$ cat src/rtl/complete_arb.sv
// Completion arbiter: grants up to CDB_WIDTH FU results per cycle onto a registered CDB (COMPLETE_RR_EN = rotating priority, else fixed).
// Latency: grant/fu_hazard same cycle, packet on cdb_* next cycle; losers see fu_hazard=1 and must hold req/packet.
package complete_arb_pkg;

  typedef struct packed {
    logic        valid;
    logic [5:0]  dest_prn;
    logic [31:0] dest_value;
    logic [4:0]  rob_idx;
    logic        take_branch;
    logic [31:0] target_pc;
  } fu_complete_packet_t;

endpackage

module complete_arb
  import complete_arb_pkg::*;
#(
  parameter int NUM_FU    = 8,
  parameter int CDB_WIDTH = 2,
  localparam int PW       = (NUM_FU > 1) ? $clog2(NUM_FU) : 1
) (
  input  logic                  clk,
  input  logic                  rst,
  input  logic                  squash,
  input  logic [NUM_FU-1:0]     fu_complete_req,
  input  fu_complete_packet_t   fu_out_pkt [NUM_FU],
  output logic [NUM_FU-1:0]     fu_hazard,
  output fu_complete_packet_t   cdb_pkt [CDB_WIDTH],
  output logic [CDB_WIDTH-1:0]  cdb_valid,
  output logic [PW-1:0]         rr_ptr
);

  localparam logic [PW:0] NUM_FU_W = (PW+1)'(NUM_FU);

  logic [NUM_FU-1:0]   grant;
  fu_complete_packet_t slot_pkt [CDB_WIDTH];
  logic [CDB_WIDTH-1:0] slot_vld;
  logic [PW-1:0]       rr_ptr_q;
`ifdef COMPLETE_RR_EN
  logic [PW-1:0]       last_idx;
`endif

  // Walk the FUs in priority order from rr_ptr; the j-th winner lands in slot j.
  always_comb begin : grant_sel
    logic [PW:0]   sum;
    logic [PW-1:0] idx;
    int            cnt;
    grant    = '0;
    slot_vld = '0;
    for (int j = 0; j < CDB_WIDTH; j++) slot_pkt[j] = '0;
`ifdef COMPLETE_RR_EN
    last_idx = '0;
`endif
    sum = '0;
    idx = '0;
    cnt = 0;
    if (rst && !squash) begin
      for (int k = 0; k < NUM_FU; k++) begin
        sum = {1'b0, rr_ptr_q} + (PW+1)'(k);
        if (sum >= NUM_FU_W) sum = sum - NUM_FU_W;
        idx = sum[PW-1:0];
        if (fu_complete_req[idx] && cnt < CDB_WIDTH) begin
          grant[idx] = 1'b1;
          for (int j = 0; j < CDB_WIDTH; j++) begin
            if (cnt == j) begin
              slot_pkt[j]       = fu_out_pkt[idx];
              slot_pkt[j].valid = 1'b1;
              slot_vld[j]       = 1'b1;
            end
          end
`ifdef COMPLETE_RR_EN
          last_idx = idx;
`endif
          cnt = cnt + 1;
        end
      end
    end
  end

  // Reset and squash both suppress grants, so every requester is told to hold.
  assign fu_hazard = fu_complete_req & ~grant;

  // Squash needs no special case here: with no grants all slots load as empty.
  always_ff @(posedge clk) begin
    if (!rst) begin
      cdb_valid <= '0;
      for (int j = 0; j < CDB_WIDTH; j++) cdb_pkt[j] <= '0;
    end else begin
      cdb_valid <= slot_vld;
      for (int j = 0; j < CDB_WIDTH; j++) cdb_pkt[j] <= slot_pkt[j];
    end
  end

`ifdef COMPLETE_RR_EN
  always_ff @(posedge clk) begin
    if (!rst) begin
      rr_ptr_q <= '0;
    end else if (|grant) begin
      rr_ptr_q <= (last_idx == PW'(NUM_FU - 1)) ? '0 : last_idx + PW'(1);
    end
  end
`else
  assign rr_ptr_q = '0;
`endif

  assign rr_ptr = rr_ptr_q;

endmodule

$ cat config.mk
export PLATFORM = ihp-sg13g2
export DESIGN_NAME = complete_arb
export DESIGN_NICKNAME = d
export VERILOG_FILES = /design/src/rtl/complete_arb.sv
export SDC_FILE = /design/constraint.sdc
export NUM_CORES = 1
export LEC_CHECK = 0
export BUFFER_PORTS_ARGS = -buffer_cell sg13g2_buf_2
export CAP_MARGIN = 10
export CORE_AREA = 18 18 256 259
export CTS_CLUSTER_SIZE = 6
export DETAILED_ROUTE_END_ITERATION = 6
export DIE_AREA = 0 0 274 277
export PLACE_DENSITY_LB_ADDON = 0.12
export SYNTH_ARGS = -nofsm -noshare
export SYNTH_HDL_FRONTEND = slang
export SYNTH_SLANG_ARGS = --single-unit
$ cat constraint.sdc
create_clock -name clk -period 2.37 [get_ports clk]
set_clock_uncertainty 0.15 [all_clocks]
set_input_delay 0.237 -clock clk [delete_from_list [all_inputs] [get_ports clk]]
set_output_delay 0.237 -clock clk [all_outputs]
set_load 0.005 [all_outputs]
==> results.txt <==
Result of the run -> finished, violations left
Failing checks -> max-fanout violations
Number of fill cells -> 2596
Cell count after placement -> 3474
Share of total power in combinational logic -> 0.233
Number of inserted diodes -> 0
Total Die Area -> 0.0759 mm2
FP Rows -> 63
Final net count -> 4352
Required time at the worst-slack endpoint -> 2.48 ns
Worst Setup Start Kind -> input port
Kind of critical path -> in2reg
Port Buffer Count -> 782
Antenna-violating nets left -> 0
Hold/Removal Path Class -> in2reg
Flip-flop and latch count after synthesis -> 154
Total routed wire length on the Metal2 layer -> 53100 um
Sort of element at the end of the critical path -> flop
Minimum clock period -> 2.18 ns
Height of the die -> 277 um
Total of cells resized after clock tree synthesis -> 0
Minimum setup slack in the final design -> 0.195 ns
Number of global-route vias before repair -> 23593
Count leader, synth -> nand2_1
Regs by FF count -> cdb_pkt (154)
Number of flip-flops under the largest register name -> 154
Max FO, Critical Path -> 8
Switching power -> 2.20 mW
Total DRC errors in the routed layout -> 0
Post-layout total power -> 8.85 mW
Top flip-flop cell by instance count after synthesis -> dfrbpq_1
Critical Path, Cell by Cell -> buf_2, buf_2, buf_1, buf_1, buf_1, buf_1, nand3b_1, a21o_1, nand4_1, a221oi_1, a21o_1, o21ai_1, dlygate4sd3_1
Final std cell area, no fill -> 0.0427 mm2
Top cell type's share of synthesized area -> 0.254
Post-synthesis instance area -> 0.0297 mm2
Routed wl Metal4 -> 17100 um
Synth-to-Final Area Change -> 43.9%
Number of tap cells inserted -> 0
Number of antenna violations at the first check in global routing -> 0
RSZ-0062 raised after global routing -> no
Cell area after placement -> 0.0379 mm2
DR pass1 iterations -> 5
Detailed Route Iter0 Violations -> 3039
Finished Core Util -> 0.754
Number of distinct standard cells referenced by the synthesized netlist -> 32
Clock transition time at the flip-flop clock pins of the worst setup and hold paths -> 0.03 ns
Area taken by multi-input logic gates -> 0.0186 mm2
Main area contributors after synthesis -> dfrbpq_1 25%, nand2_1 12%, nand4_1 10%
Sum of Metal3 wire segment lengths after detailed routing -> 57500 um
Max-cap violation count -> 0
First-pass GRT wire length -> 183000 um
Fin crit share -> 0.918
Starting density of the core -> 0.524
Share of total power in sequential cells -> 0.420
Delay-heaviest family, CP -> buffers and inverters
Slew at the pin with the worst max-slew slack -> 0.426 ns
Clock power frac -> 0.346
Residual overflow from global routing -> 0
Clock Sinks -> 154
Max-fanout violation count -> 1
Tot GR Track Use -> 0.211
Clock buffers created by TritonCTS -> 49
Final hold violation count -> 0
Routed via count -> 25385
Finish-stage setup viols -> 0
Share of total power consumed by net switching -> 0.249
Worst hold slack across all endpoints -> 0.0313 ns
Headroom to the max-slew limit -> 0.830
Most common cell type on the critical path -> buf_1
Syn Inst Count -> 2389
Setup repair bufs after CTS -> 0
Placer congestion estimate -> 0.641
Hold endpoint -> cdb_pkt[102]
CTS Buffer Depth -> 3
Chip width -> 274 um
Worst endpoint data arrival time -> 2.29 ns
Number of stages on the worst setup path -> 13
Mean area per synthesized cell -> 12.4 um2
Peak ir drop on the vdd network -> 7.41 mV
Number of vias per cell -> 6.81
Crit path buffers/inverters -> 7
Highest cell delay on the worst timing path -> 0.38 ns
Depth of the worst hold-timing path -> 5
Internal power contribution -> 6.65 mW
Most area-hungry cell type in the Yosys netlist -> dfrbpq_1
Synth cell count leaders -> 491 x nand2_1, 289 x o21ai_1, 279 x nand4_1
Root Driver -> buf_8
CTS tree -> built
Aggregate routed wire length -> 129000 um
CTS H-tree lvls -> 5
Area inside the core boundary -> 0.0566 mm2
Count of non-filler cells in the finished layout -> 3729
Reg with most FFs -> cdb_pkt
Sequential element share of the synthesized area -> 0.254
Sequential standard cell area -> 0.00754 mm2
Top-level I/O count -> 794
Total number of yosys warnings -> 1
Worst-case setup slack after placement -> 0.233 ns
Areal power density over the cells -> 208 mW/mm2
LEAKAGE -> 1200 nW
Post-DP HPWL -> 103000 um
Largest net degree at the start of global routing -> 17
Hold Crit Start -> fu_out_pkt[179]
Post-Route Setup TNS -> 0 ns
Achievable clock frequency -> 0.460 GHz
Slowest library cell on the worst path -> dlygate4sd3_1
Final max-slew violation count -> 0
Average wire per cell in the routed design -> 34.5 um
Proportion of layout cells with a drive suffix above 1 -> 0.239
==> worst max path at each step <==
| stage | start | endpoint | slack, ns |
|---|---|---|---|
| 4_1_cts | fu_complete_req[0] | cdb_pkt[24] | 0.29 |
| 5_1_grt | fu_complete_req[0] | cdb_pkt[24] | 0.11 |
| 3_3_place_gp | fu_complete_req[0] | cdb_pkt[25] | 0.27 |
| 2_1_floorplan | fu_complete_req[0] | cdb_pkt[65] | 0.80 |
| 3_5_place_dp | fu_complete_req[3] | cdb_pkt[33] | 0.23 |
| 6_report | fu_complete_req[0] | cdb_pkt[24] | 0.19 |
==> cell families (layout without fill, tap and decap cells) <==
group,Yosys count,after routing,synth area share
other,2,157,0.000490
buffers and inverters,306,1491,0.119
AOI/OAI and AO/OA,685,685,0.247
and+or+nand+nor,1239,1239,0.378
xor gates and xnor gates,3,3,0.00147
DFF,154,154,0.254
==> metal layers <==
layer   track usage  vias up  share of wire
Metal1            -    11376              -
Metal2        0.485    11529           0.41
Metal3        0.337     2364           0.45
Metal4       0.0423      116           0.13
Metal5      0.00112        -         0.0066
==> worst min-delay path, delay by kind of cell <==
| kind | cells | cell delay [ns] |
|---|---|---|
| buffers and inverters | 1 | 0.06 |
| AO/OA/AOI/OAI | 2 | 0.11 |
| AND/OR/NAND/NOR | 2 | 0.09 |
==> timing repair <==
item	4_1_cts	5_1_grt
hold endpoints to repair	153	2
setup endpoints to repair	0	0
hold buffers	198	2
==> layout make-up <==
class                      count  share of cell area
inverter                       5            0.000681
clock buffer                  49              0.0353
clock inverter                 6            0.000766
tie                          157              0.0267
timing repair buffer        1431               0.324
sequential                   154               0.177
multi-input combinational   1927               0.435
==> layout by cell type (no fill, tap or decap), drive strengths merged, types with 8 or more instances in the layout <==
cell type,netlist,final
nand3b,80,80
or2,52,52
nor2,8,8
a22oi,78,78
inv,5,11
and2,82,82
a21o,153,153
a21oi,88,88
dlygate4sd3,0,200
buf,301,1280
o21ai,289,289
nand4,279,279
tiehi,1,154
nor2b,9,9
dfrbpq,154,154
nand2,491,491
a221oi,77,77
nand3,227,227
==> power by group through the flow <==
stage	logic, mW	registers (mW)	clock network (mW)
2_1_floorplan	0.922	3.75	0
3_3_place_gp	1.71	3.75	0
3_5_place_dp	1.75	3.75	0
4_1_cts	1.97	3.72	3.04
5_1_grt	2.20	3.73	3.17
6_report	2.06	3.72	3.07
Power figures use the tool's default switching activity.
